<file path="src/rtl/code_lock_fsm.sv">
// -----------------------------------------------------------------------------
// code_lock_fsm
//
// Sequential code-lock checker. A stored multi-digit code is compared against
// a stream of entered digits, one digit per digit_valid strobe. Each digit gets
// a verdict pulse (ok / bad / restart). A retry budget leads to a timed lockout.
// A successful full-code match enters an explicit OPEN state. An optional
// per-attempt digit sum can also be built.
//
// Optional feature macro: CODE_LOCK_SUM_EN
//   defined   : digit_sum accumulates the digits of the current attempt
//   undefined : no accumulator is built, digit_sum is constant 0
//
// Ports
//   clock        in   rising-edge clock
//   reset        in   asynchronous, active-low reset
//   code_load    in   capture code_in and start a new session (IDLE/OPEN only)
//   code_in      in   code; digit k = [k*DIGIT_W +: DIGIT_W], digit 0 entered first
//   clear        in   abandon current attempt (ENTRY) / relock (OPEN)
//   digit_valid  in   digit_in is presented this cycle
//   digit_in     in   entered digit
//   digit_ok     out  pulse: correct digit
//   digit_bad    out  pulse: wrong digit, one try consumed
//   restart      out  pulse: wrong digit equal to code digit 0, entry restarted
//   unlocked     out  level: in OPEN
//   locked_out   out  level: in LOCKOUT
//   progress     out  digits matched so far
//   tries_left   out  remaining tries
//   digit_sum    out  sum of digits in the current attempt (mod 2^SUM_W)
//   dbg_state    out  current FSM state (0 IDLE, 1 ENTRY, 2 OPEN, 3 LOCKOUT)
//
// Input handshake: digit_valid is a single-cycle strobe with no back-pressure;
// a digit is consumed on every clock edge that samples digit_valid=1 in ENTRY
// when neither code_load nor clear is asserted. Priority is
// code_load > clear > digit_valid; any asserted higher-priority input masks the
// lower ones even when the higher one itself is ignored in the current state.
// -----------------------------------------------------------------------------
module code_lock_fsm #(
  parameter int DIGIT_W        = 4,
  parameter int DIGITS         = 4,
  parameter int MAX_TRIES      = 3,
  parameter int LOCKOUT_CYCLES = 16,
  parameter int SUM_W          = 16
) (
  input  logic                          clock,
  input  logic                          reset,
  input  logic                          code_load,
  input  logic [DIGITS*DIGIT_W-1:0]     code_in,
  input  logic                          clear,
  input  logic                          digit_valid,
  input  logic [DIGIT_W-1:0]            digit_in,
  output logic                          digit_ok,
  output logic                          digit_bad,
  output logic                          restart,
  output logic                          unlocked,
  output logic                          locked_out,
  output logic [$clog2(DIGITS+1)-1:0]   progress,
  output logic [$clog2(MAX_TRIES+1)-1:0] tries_left,
  output logic [SUM_W-1:0]              digit_sum,
  output logic [1:0]                    dbg_state
);

  localparam int PW = $clog2(DIGITS+1);
  localparam int TW = $clog2(MAX_TRIES+1);
  localparam int LW = $clog2(LOCKOUT_CYCLES+1);

  typedef enum logic [1:0] {
    IDLE    = 2'd0,
    ENTRY   = 2'd1,
    OPEN    = 2'd2,
    LOCKOUT = 2'd3
  } state_t;

  state_t                    r_state;
  logic [DIGITS*DIGIT_W-1:0] r_code;
  logic [PW-1:0]             r_progress;
  logic [TW-1:0]             r_tries;
  logic [LW-1:0]             r_lock_cnt;
  logic                      r_digit_ok;
  logic                      r_digit_bad;
  logic                      r_restart;
  logic                      r_unlocked;
  logic                      r_locked_out;

  logic [DIGIT_W-1:0]        w_code_digit;
  logic                      w_load;
  logic                      w_clear;
  logic                      w_digit;
  logic                      w_match;
  logic                      w_first;
  logic                      w_ok;
  logic                      w_restart;
  logic                      w_bad;
  logic                      w_lock_exit;

  // Code digit selected by the current progress count.
  always_comb begin
    w_code_digit = '0;
    for (int k = 0; k < DIGITS; k++) begin
      if (r_progress == PW'(k)) w_code_digit = r_code[k*DIGIT_W +: DIGIT_W];
    end
  end

  // Event decode shared by the FSM and the optional accumulator.
  always_comb begin
    w_load      = code_load && (r_state == IDLE || r_state == OPEN);
    w_clear     = !code_load && clear && (r_state == ENTRY || r_state == OPEN);
    w_digit     = !code_load && !clear && digit_valid && (r_state == ENTRY);
    w_match     = (digit_in == w_code_digit);
    w_first     = (digit_in == r_code[DIGIT_W-1:0]);
    w_ok        = w_digit && w_match;
    // A wrong digit that could begin the code restarts entry instead of
    // costing a try, but only once at least one digit has matched.
    w_restart   = w_digit && !w_match && (r_progress != '0) && w_first;
    w_bad       = w_digit && !w_match && !((r_progress != '0) && w_first);
    w_lock_exit = (r_state == LOCKOUT) && (r_lock_cnt == '0);
  end

  always_ff @(posedge clock or negedge reset) begin
    if (!reset) begin
      r_state      <= IDLE;
      r_code       <= '0;
      r_progress   <= '0;
      r_tries      <= '0;
      r_lock_cnt   <= '0;
      r_digit_ok   <= 1'b0;
      r_digit_bad  <= 1'b0;
      r_restart    <= 1'b0;
      r_unlocked   <= 1'b0;
      r_locked_out <= 1'b0;
    end else begin
      r_digit_ok  <= 1'b0;
      r_digit_bad <= 1'b0;
      r_restart   <= 1'b0;
      case (r_state)
        IDLE: begin
          if (w_load) begin
            r_code     <= code_in;
            r_state    <= ENTRY;
            r_progress <= '0;
            r_tries    <= TW'(MAX_TRIES);
          end
        end
        ENTRY: begin
          if (w_clear) begin
            r_progress <= '0;
          end else if (w_ok) begin
            r_digit_ok <= 1'b1;
            r_progress <= r_progress + PW'(1);
            if (r_progress == PW'(DIGITS-1)) begin
              r_state    <= OPEN;
              r_unlocked <= 1'b1;
            end
          end else if (w_restart) begin
            r_restart  <= 1'b1;
            r_progress <= PW'(1);
          end else if (w_bad) begin
            r_digit_bad <= 1'b1;
            r_progress  <= '0;
            r_tries     <= r_tries - TW'(1);
            if (r_tries == TW'(1)) begin
              r_state      <= LOCKOUT;
              r_locked_out <= 1'b1;
              // Edge that enters LOCKOUT counts as the first lockout cycle.
              r_lock_cnt   <= LW'(LOCKOUT_CYCLES-1);
            end
          end
        end
        OPEN: begin
          if (w_load) begin
            r_code     <= code_in;
            r_state    <= ENTRY;
            r_unlocked <= 1'b0;
            r_progress <= '0;
            r_tries    <= TW'(MAX_TRIES);
          end else if (w_clear) begin
            r_state    <= ENTRY;
            r_unlocked <= 1'b0;
            r_progress <= '0;
            r_tries    <= TW'(MAX_TRIES);
          end
        end
        LOCKOUT: begin
          if (w_lock_exit) begin
            r_state      <= ENTRY;
            r_locked_out <= 1'b0;
            r_tries      <= TW'(MAX_TRIES);
            r_progress   <= '0;
          end else begin
            r_lock_cnt <= r_lock_cnt - LW'(1);
          end
        end
        default: r_state <= IDLE;
      endcase
    end
  end

`ifdef CODE_LOCK_SUM_EN
  logic [SUM_W-1:0] r_digit_sum;

  always_ff @(posedge clock or negedge reset) begin
    if (!reset) begin
      r_digit_sum <= '0;
    end else if (w_load || w_clear || w_bad || w_lock_exit) begin
      r_digit_sum <= '0;
    end else if (w_ok) begin
      r_digit_sum <= r_digit_sum + SUM_W'(digit_in);
    end else if (w_restart) begin
      r_digit_sum <= SUM_W'(digit_in);
    end
  end

  assign digit_sum = r_digit_sum;
`else
  assign digit_sum = '0;
`endif

  assign digit_ok   = r_digit_ok;
  assign digit_bad  = r_digit_bad;
  assign restart    = r_restart;
  assign unlocked   = r_unlocked;
  assign locked_out = r_locked_out;
  assign progress   = r_progress;
  assign tries_left = r_tries;
  assign dbg_state  = r_state;

endmodule
</file>
<file path="config.mk">
export PLATFORM = ihp-sg13g2
export DESIGN_NAME = code_lock_fsm
export DESIGN_NICKNAME = d
export VERILOG_FILES = /design/src/rtl/code_lock_fsm.sv
export SDC_FILE = /design/constraint.sdc
export NUM_CORES = 1
export LEC_CHECK = 0
export BUFFER_PORTS_ARGS = -buffer_cell sg13g2_buf_2
export CORE_MARGIN = 20
export CORE_UTILIZATION = 50
export CTS_CLUSTER_SIZE = 8
export DETAILED_ROUTE_END_ITERATION = 10
export GPL_ROUTABILITY_DRIVEN = 0
export GPL_TIMING_DRIVEN = 0
export MAX_ROUTING_LAYER = Metal4
export PLACE_DENSITY = 0.89
export SYNTH_ARGS = -nofsm -noshare
export SYNTH_HDL_FRONTEND = slang
export SYNTH_SLANG_ARGS = --single-unit
</file>
<file path="constraint.sdc">
create_clock -name clock -period 3.2 [get_ports clock]
set_input_delay 0.16 -clock clock [delete_from_list [all_inputs] [get_ports clock]]
set_output_delay 0.16 -clock clock [all_outputs]
set_load 0.01 [all_outputs]
</file>
==> impl_metrics.ini, run 1 <==
[outcome]
result_of_the_run = complete, no violations

[die]
design.core.area_mm2 = 0.00606
taps = 0
initial_core_util = 0.536
die_w_um = 121
core.rowCount = 20
design.portCount = 53
die-area_mm2 = 0.0145
floorplan.die.height_um = 121

[synth]
netlist_instances = 180
syn_area_per_cell_um2 = 18.0
yosys_warnings = 1
synth.largest_area_cell = sg13g2_dfrbpq_1
synth_common_cells = sg13g2_dfrbpq_1, sg13g2_buf_1, sg13g2_mux2_1
yosys.cell_types.count = 31
post-synth-top-area-fraction = 0.498
syn-cell-area_mm2 = 0.00325
synth_seq_area_share = 0.498
synth_flop_cell = sg13g2_dfrbpq_1
ys_top_cells_by_area = sg13g2_dfrbpq_1, sg13g2_mux2_1, sg13g2_mux4_1, sg13g2_buf_1, sg13g2_o21ai_1
yosys.cell_count.top_type = sg13g2_dfrbpq_1
ys_ff_latch = 33

[worst_setup_path]
critPathTopFamily = buffers and inverters
worst_setup_path_start_kind = flop
worst_setup_path_endpoint = unlocked
worst_ep_arrival_time_ps = 1960
crit_start = progress[1]
worstPathMaxFanout = 8
required_ps = 3290
crit_type = reg2reg
worstReg2RegStart = progress[1]
worstPathCellList = buf_16 > buf_1 > mux4_1 > o21ai_1 > nand3b_1 > a22oi_1 > buf_4 > nand2_2 > o21ai_1 > nor2b_1
worstSetupPathDepth = 10
worst-r2r-cell-count = 10
cp_slowest_cell = sg13g2_mux4_1
reg2reg_slack_ps = 1330
cpPeakStageDelay_ps = 320
timing.critical_path.mode_cell = sg13g2_o21ai_1
timing.critical_path.buf_inv = 3
timing.critical_path.to_type = flop
critical_path.reg2reg.endpoint = unlocked

[timing]
setup_viol = 0
timing.slew.headroom = 0.892
timing.final.max_slew_violations = 0
timing_worst_slew_pin_value_ps = 270
fmaxAchievable_mhz = 536
final_total_negative_setup_slack_ps = 0
final.min_clock_period_ps = 1870
max_fanout_violation_count = 0
final_report_hold_violation_count = 0
min_period_over_period = 0.583
final.setup_skew_ps = 5.49
grt_setup_unrepaired = no

[clock_tree]
tritoncts = built
ctsResizeCount = 0
post_cts_hold_buffer_count = 0
post_cts.repair.setup_buffers = 0
clock-root-buffer = sg13g2_buf_4
cts_max_path_buffers = 2
clock_tree.htree_level_count = 3
worst_skew_pair.late_latency_ps = 220
cts_made_buffers = 9
numClockSinks = 33
clk_transition_reported_paths_ps = 40

[grt]
number_of_antenna_violations_at_the_first_check_in_global_routing = 0
first_pass_grt_wire_length_um = 9390
vias_in_the_first_global_route = 1483
remaining_global_route_overflow = 0
combined_global_route_utilization_of_all_metal_layers = 0.0836
grt_max_degree = 9

[place]
placed_area_mm2 = 0.00375
number_of_placed_cells_counting_well_taps = 240
numPortBuffers = 36
hpwl_detailed_um = 4910

[power]
power_per_cell_area_mw_per_mm2 = 272
post-layout-total-power_uw = 1070
total_leakage_power_uw = 0.157
vdd_drop_max_uv = 2300

[finish]
design_area_mm2 = 0.00392
area.growth.synth_to_final_pct = 20.6
final_core_utilization = 0.646
finish.net_count = 276
drive_above_1_share = 0.195
insertedDiodeCount = 0
finish.cell_count_without_fillers = 256

[drt]
vias_per_cell = 5.56
antenna_left = 0
drc_errors = 0
drt-initial-drc-count = 86
avgRoutedWirePerCell_um = 23.9
detail_route.first_pass.iterations = 4
total_number_of_vias = 1424
route.final.wire_length_um = 6120

[hold_path]
hold-path-cell-count = 2
worstHoldPathType = in2reg

[job]
cap_violations = 0
[through the flow]
| step | hold slack (ps) | setup WS (ps) |
|---|---|---|
| after floorplan | 257 | 1820 |
| after global placement | 272 | 1730 |
| after detailed placement | 280 | 1400 |
| after CTS | 120 | 1340 |
| after global routing | 109 | 1170 |
| final | 133 | 1330 |
[how the worst min path moves through the flow]
stage | from | end | slack [ps]
2_1_floorplan | reset | dbg_state[0] | 260
3_3_place_gp | locked_out | locked_out | 270
3_5_place_dp | r_lock_cnt[4] | r_lock_cnt[4] | 280
4_1_cts | code_in[13] | r_code[13] | 120
5_1_grt | code_in[0] | r_code[0] | 110
6_report | code_in[0] | r_code[0] | 130
[state kept, by name (all words and copies together) (netlist names)]
| name | count |
|---|---|
| dbg_state | 2 |
| digit_bad | 1 |
| digit_ok | 1 |
| locked_out | 1 |
| progress | 3 |
| r_code | 16 |
| r_lock_cnt | 5 |
| restart | 1 |
| tries_left | 2 |
| unlocked | 1 |
[cell usage in the layout (no fill, tap or decap), types with 3 or more instances in the layout]
cell and instances:
sg13g2_dfrbpq_1 33, sg13g2_mux4_1 4, sg13g2_nor2_1 10, sg13g2_a22oi_1 5, sg13g2_mux2_1 16, sg13g2_a221oi_1 3, sg13g2_tielo 16, sg13g2_inv_1 22
sg13g2_xnor2_1 5, sg13g2_nand4_1 4, sg13g2_nand2b_1 3, sg13g2_o21ai_1 14, sg13g2_nor2b_1 6, sg13g2_nor3_1 7, sg13g2_buf_1 27, sg13g2_nand2_1 6
sg13g2_buf_4 10, sg13g2_a21oi_1 10, sg13g2_buf_2 36
[kinds of logic after synthesis]
logic type | share of synthesized area
compound gates | 0.105
xor+xnor | 0.0268
buf+inv | 0.0911
flops | 0.498
mux | 0.136
other cells | 0.00223
simple gates | 0.141
[metal layers]
metal   track usage  routed length (um)  vias to the layer above
Metal4     0.000332                  98                        0
Metal3       0.0897                2440                       16
Metal2        0.159                3580                      633
Metal1            -                   -                      775
Metal5            -                   0                        -
[power by group]
group / internal [uW] / switching (uW)
registers: 636 / 33.7
logic: 78.4 / 108
clock network: 109 / 101
[layout make-up]
type                       count  area [um^2]
timing repair buffer          45          392
multi-input combinational    110         1330
clock buffer                   9          131
inverter                      15         81.6
buffer                        21          214
sequential                    33         1620
tie                           16          116
clock inverter                 7         38.1
fill                         305         2140
Note: power is estimated with default switching activity, not from simulation.
==> run 2, diff against run 1 <==
==> constraint.sdc (replaced) <==
create_clock -name clock -period 1.8 [get_ports clock]
set_input_delay 0.09 -clock clock [delete_from_list [all_inputs] [get_ports clock]]
set_output_delay 0.09 -clock clock [all_outputs]
set_load 0.01 [all_outputs]
==> run 2 against run 1 <==
Compared with the run above:
- largest cell class unchanged
- non-clock buffer count is 5 higher
- highest routed layer unchanged
- design area grew 1.6%
- setup slack worse by 1200 ps
- combinational power rose by 79%
- first-iteration DRC count is 28% lower
- core utilization rose by 1.0 points
- largest power group unchanged
- via count rose by 1.3%
- global-route usage is the same
- final cell count increased by 2.0%
==> impl_metrics.ini, run 2 (synthesized netlist as in run 1, its figures left out) <==
[power]
vdd_drop_max_uv = 4090
post-layout-total-power_uw = 1900
power_per_cell_area_mw_per_mm2 = 477
total_leakage_power_uw = 0.154

[grt]
vias_in_the_first_global_route = 1483
first_pass_grt_wire_length_um = 9390
number_of_antenna_violations_at_the_first_check_in_global_routing = 0
remaining_global_route_overflow = 0
combined_global_route_utilization_of_all_metal_layers = 0.0836
grt_max_degree = 9

[clock_tree]
clk_transition_reported_paths_ps = 40
cts_max_path_buffers = 2
clock_tree.htree_level_count = 3
worst_skew_pair.late_latency_ps = 220
post_cts_hold_buffer_count = 0
numClockSinks = 33
cts_made_buffers = 9
tritoncts = built
clock-root-buffer = sg13g2_buf_4

[die]
die-area_mm2 = 0.0145
initial_core_util = 0.536
floorplan.die.height_um = 121
die_w_um = 121
core.rowCount = 20
design.core.area_mm2 = 0.00606
design.portCount = 53
taps = 0

[timing]
final_report_hold_violation_count = 0
min_period_over_period = 0.917
timing.slew.headroom = 0.895
final.min_clock_period_ps = 1650
timing_worst_slew_pin_value_ps = 264
setup_viol = 0
fmaxAchievable_mhz = 606
max_fanout_violation_count = 0
final_total_negative_setup_slack_ps = 0
grt_setup_unrepaired = no
final.setup_skew_ps = 5.11
timing.final.max_slew_violations = 0

[outcome]
result_of_the_run = complete, no violations

[drt]
metal4RoutedLength_um = 124
drt-initial-drc-count = 62
metal3_wirelength_um = 2440
detail_route.first_pass.iterations = 4
vias_per_cell = 5.53
drc_errors = 0
antenna_left = 0
avgRoutedWirePerCell_um = 23.7
wl_metal2_um = 3610
route.final.wire_length_um = 6180
total_number_of_vias = 1443

[finish]
finish.net_count = 281
flip_flop_count_of_the_largest_register_all_copies_and_words_added = 16
fillerInstances = 297
area.growth.synth_to_final_pct = 22.6
drive_above_1_share = 0.207
layout_commonest_cell = sg13g2_buf_2
register_area_mm2 = 0.00162
design_area_mm2 = 0.00398
most_frequent_cells_in_the_layout = sg13g2_buf_2, sg13g2_dfrbpq_1, sg13g2_buf_1
max_flop_register = r_code
insertedDiodeCount = 0
multi_input_comb_area_mm2 = 0.00134

[place]
numPortBuffers = 36
hpwl_detailed_um = 4910
placed_area_mm2 = 0.00375

[worst_setup_path]
crit_type = reg2reg
reg2reg_slack_ps = 150
worstPathMaxFanout = 8
worstPathCellList = buf_16 > buf_4 > mux4_1 > o21ai_1 > nand3b_1 > a22oi_1 > buf_4 > nand2_2 > o21ai_1 > nor2b_1
required_ps = 1890
worst-r2r-cell-count = 10
critical_path.reg2reg.endpoint = unlocked
worst_setup_path_start_kind = flop
timing.critical_path.to_type = flop
worst_ep_arrival_time_ps = 1740
cp_slowest_cell = sg13g2_mux4_1
cpPeakStageDelay_ps = 270
worstReg2RegStart = progress[1]

[hold_path]
worstHoldPathType = in2reg
min_from = code_in[0]
hold-path-cell-count = 2
hold_path_end = r_code[0]

[job]
cap_violations = 0
run 2: through the flow:
stage          instances  worst slack [ps]  hold WS [ps]   util
3_5_place_dp         240              1.08           280  0.619
4_1_cts              256              10.7          50.0  0.647
6_report             261               149          61.7  0.657
2_1_floorplan        195               418           187      -
3_3_place_gp         231               333           272  0.608
5_1_grt              261              17.9          38.8  0.657
run 2: layout make-up:
cell class                 count  share of cell area
buffer                        21              0.0538
clock buffer                   9              0.0328
clock inverter                 7             0.00957
inverter                      15              0.0205
multi-input combinational    110               0.336
sequential                    33               0.407
tie                           16              0.0292
timing repair buffer          50               0.111
run 2: worst max-delay path by stage:
stage	start	endpoint	slack [ps]	cells past startpoint
2_1_floorplan	progress[1]	unlocked	420	9
3_3_place_gp	progress[1]	unlocked	330	9
3_5_place_dp	progress[1]	progress[2]	1	10
4_1_cts	progress[0]	unlocked	10	10
5_1_grt	progress[1]	unlocked	20	10
6_report	progress[1]	unlocked	150	10
run 2: repair_timing:
item                       in CTS  in global routing
gates resized for setup         1                  5
setup endpoints to repair       7                  9
setup buffers                   0                  5
cloned                          0                  0
run 2: per-layer routing:
layer	up-vias	GRT usage	share of wire
Metal1	785	-	-
Metal2	635	0.159	0.59
Metal3	23	0.0897	0.39
Metal4	0	0.000332	0.020
Metal5	-	-	0
run 2: power by group:
part           internal [uW]  switching, uW
Combinational            141            193
Clock                    195            179
Sequential              1130           60.1
run 2: worst max-delay path: cells and delay by family, from the launching register on:
family,cells,cell delay (ps)
buffers and inverters,3,340
and+or+nand+nor,3,350
AOI/OAI and AO/OA,3,360
DFF,1,210
muxes,1,270
==> run 3, diff against run 2 <==
--- a/config.mk
+++ b/config.mk
@@ -6,7 +6,7 @@
 export NUM_CORES = 1
 export LEC_CHECK = 0
 export BUFFER_PORTS_ARGS = -buffer_cell sg13g2_buf_2
-export CORE_MARGIN = 20
+export CORE_MARGIN = 24
 export CORE_UTILIZATION = 50
 export CTS_CLUSTER_SIZE = 8
 export DETAILED_ROUTE_END_ITERATION = 10
==> constraint.sdc (replaced) <==
create_clock -name clock -period 1.63 [get_ports clock]
set_input_delay 0.0815 -clock clock [delete_from_list [all_inputs] [get_ports clock]]
set_output_delay 0.0815 -clock clock [all_outputs]
set_load 0.01 [all_outputs]
==> run 3 against run 2 <==
Compared with the run above:
- hold slack lost 14 ps
- largest cell class unchanged
- critical path type unchanged
- non-clock buffer count increased by 3
- design area rose by 1.5%
- register-to-register slack got worse by 80 ps
- wire length grew 8.1%
- total power is 11% higher
- first-iteration DRC count up 23%
- count of clock-buffer cells in the layout stayed put
- largest power group unchanged
==> impl_metrics.ini, run 3 (synthesized netlist as in run 1, its figures left out) <==
[outcome]
result_of_the_run = complete, no violations

[grt]
first_pass_grt_wire_length_um = 9890
remaining_global_route_overflow = 0
number_of_antenna_violations_at_the_first_check_in_global_routing = 0
combined_global_route_utilization_of_all_metal_layers = 0.0796
grt_max_degree = 9
vias_in_the_first_global_route = 1482

[worst_setup_path]
worstPathCellList = buf_16 > mux4_1 > o21ai_1 > a22oi_1 > a22oi_1 > buf_4 > nand2_2 > buf_2 > o21ai_1 > or2_1
worst_setup_path_start_kind = flop
cp_slowest_cell = sg13g2_mux4_1
required_ps = 1730
crit_start = progress[1]
timing.critical_path.to_type = flop
worstPathMaxFanout = 8
timing.critical_path.buf_inv = 3
critPathTopFamily = compound AO/OA/AOI/OAI gates
critical_path.reg2reg.endpoint = progress[0]
worst-r2r-cell-count = 10
worstReg2RegStart = progress[1]
worst_ep_arrival_time_ps = 1660
reg2reg_slack_ps = 70
crit_type = reg2reg
cpPeakStageDelay_ps = 250

[clock_tree]
tritoncts = built
clk_transition_reported_paths_ps = 40
numClockSinks = 33
cts_max_path_buffers = 2
clock_tree.htree_level_count = 3
worst_skew_pair.late_latency_ps = 220
post_cts_hold_buffer_count = 0
clock-root-buffer = sg13g2_buf_4
cts_made_buffers = 9

[die]
design.core.area_mm2 = 0.00606
design.portCount = 53
taps = 0
floorplan.die.height_um = 129
initial_core_util = 0.536
core.rowCount = 20
die-area_mm2 = 0.0165
die_w_um = 129

[power]
vdd_drop_max_uv = 3470
total_leakage_power_uw = 0.152
power_per_cell_area_mw_per_mm2 = 522
post-layout-total-power_uw = 2110

[timing]
final_report_hold_violation_count = 0
final.setup_skew_ps = 3.69
grt_setup_unrepaired = no
timing.final.max_slew_violations = 0
postLayoutSetupSlackWorst_ps = 73.2
max_fanout_violation_count = 0
setup_viol = 0
timing_worst_slew_pin_value_ps = 256
fmaxAchievable_mhz = 642
timing.slew.headroom = 0.898
final.min_clock_period_ps = 1560
whs_ps = 47.5
min_period_over_period = 0.955

[drt]
detail_route.first_pass.iterations = 4
antenna_left = 0
drt-initial-drc-count = 76
avgRoutedWirePerCell_um = 25.3
route.final.wire_length_um = 6680
drc_errors = 0
vias_per_cell = 5.65
total_number_of_vias = 1492

[job]
cap_violations = 0

[finish]
flip_flop_count_of_the_largest_register_all_copies_and_words_added = 16
area.growth.synth_to_final_pct = 24.4
drive_above_1_share = 0.216
final_core_utilization = 0.666
max_flop_register = r_code
insertedDiodeCount = 0
most_frequent_cells_in_the_layout = sg13g2_buf_2, sg13g2_buf_1, sg13g2_dfrbpq_1
layout_commonest_cell = sg13g2_buf_2
finish.net_count = 284

[hold_path]
hold-path-cell-count = 2
hold_path_end = r_code[4]
worstHoldPathType = in2reg
min_from = code_in[4]

[place]
hpwl_detailed_um = 5220
numPortBuffers = 36
pre_cts_slack_ps = -214
-- run 3: power by group --
group          total [uW]  internal, uW  switching, uW
combinational         384           160            223
sequential           1320          1250           66.5
clock                 409           215            195
-- run 3: area by class of cell --
type / count / area (um^2)
plain buffers: 20 / 169
clock buffers: 9 / 131
clock inverters: 7 / 38.1
fillers: 291 / 2020
inverters: 15 / 81.6
multi-input cells: 110 / 1350
flip-flops and latches: 33 / 1620
tie cells: 16 / 116
repair buffers: 54 / 535
-- run 3: per-stage QoR --
stage	cell area, um^2	std cells	TNS (ps)
6_report	4040	264	0
3_5_place_dp	3750	240	-2280
4_1_cts	3980	260	0
3_3_place_gp	3680	231	0
5_1_grt	4040	264	0
2_1_floorplan	3360	195	0
-- run 3: metal layers --
metal	GRT usage	vias up	wire (um)
Metal1	-	795	-
Metal2	0.160	655	3890
Metal3	0.0782	42	2610
Metal4	0.000860	0	182
Metal5	-	-	0
-- run 3: how the worst max path moves through the flow --
stage,end,slack (ps),depth (start not counted)
2_1_floorplan,unlocked,250,9
3_3_place_gp,unlocked,170,9
4_1_cts,unlocked,2,10
3_5_place_dp,r_lock_cnt[2],-210,10
5_1_grt,progress[0],3,11
6_report,progress[0],70,10
-- run 3: what timing repair did --
action | in CTS | in global routing
pin swaps | 3 | 10
gates resized for setup | 7 | 7
setup endpoints to repair | 15 | 12
setup buffers | 4 | 5
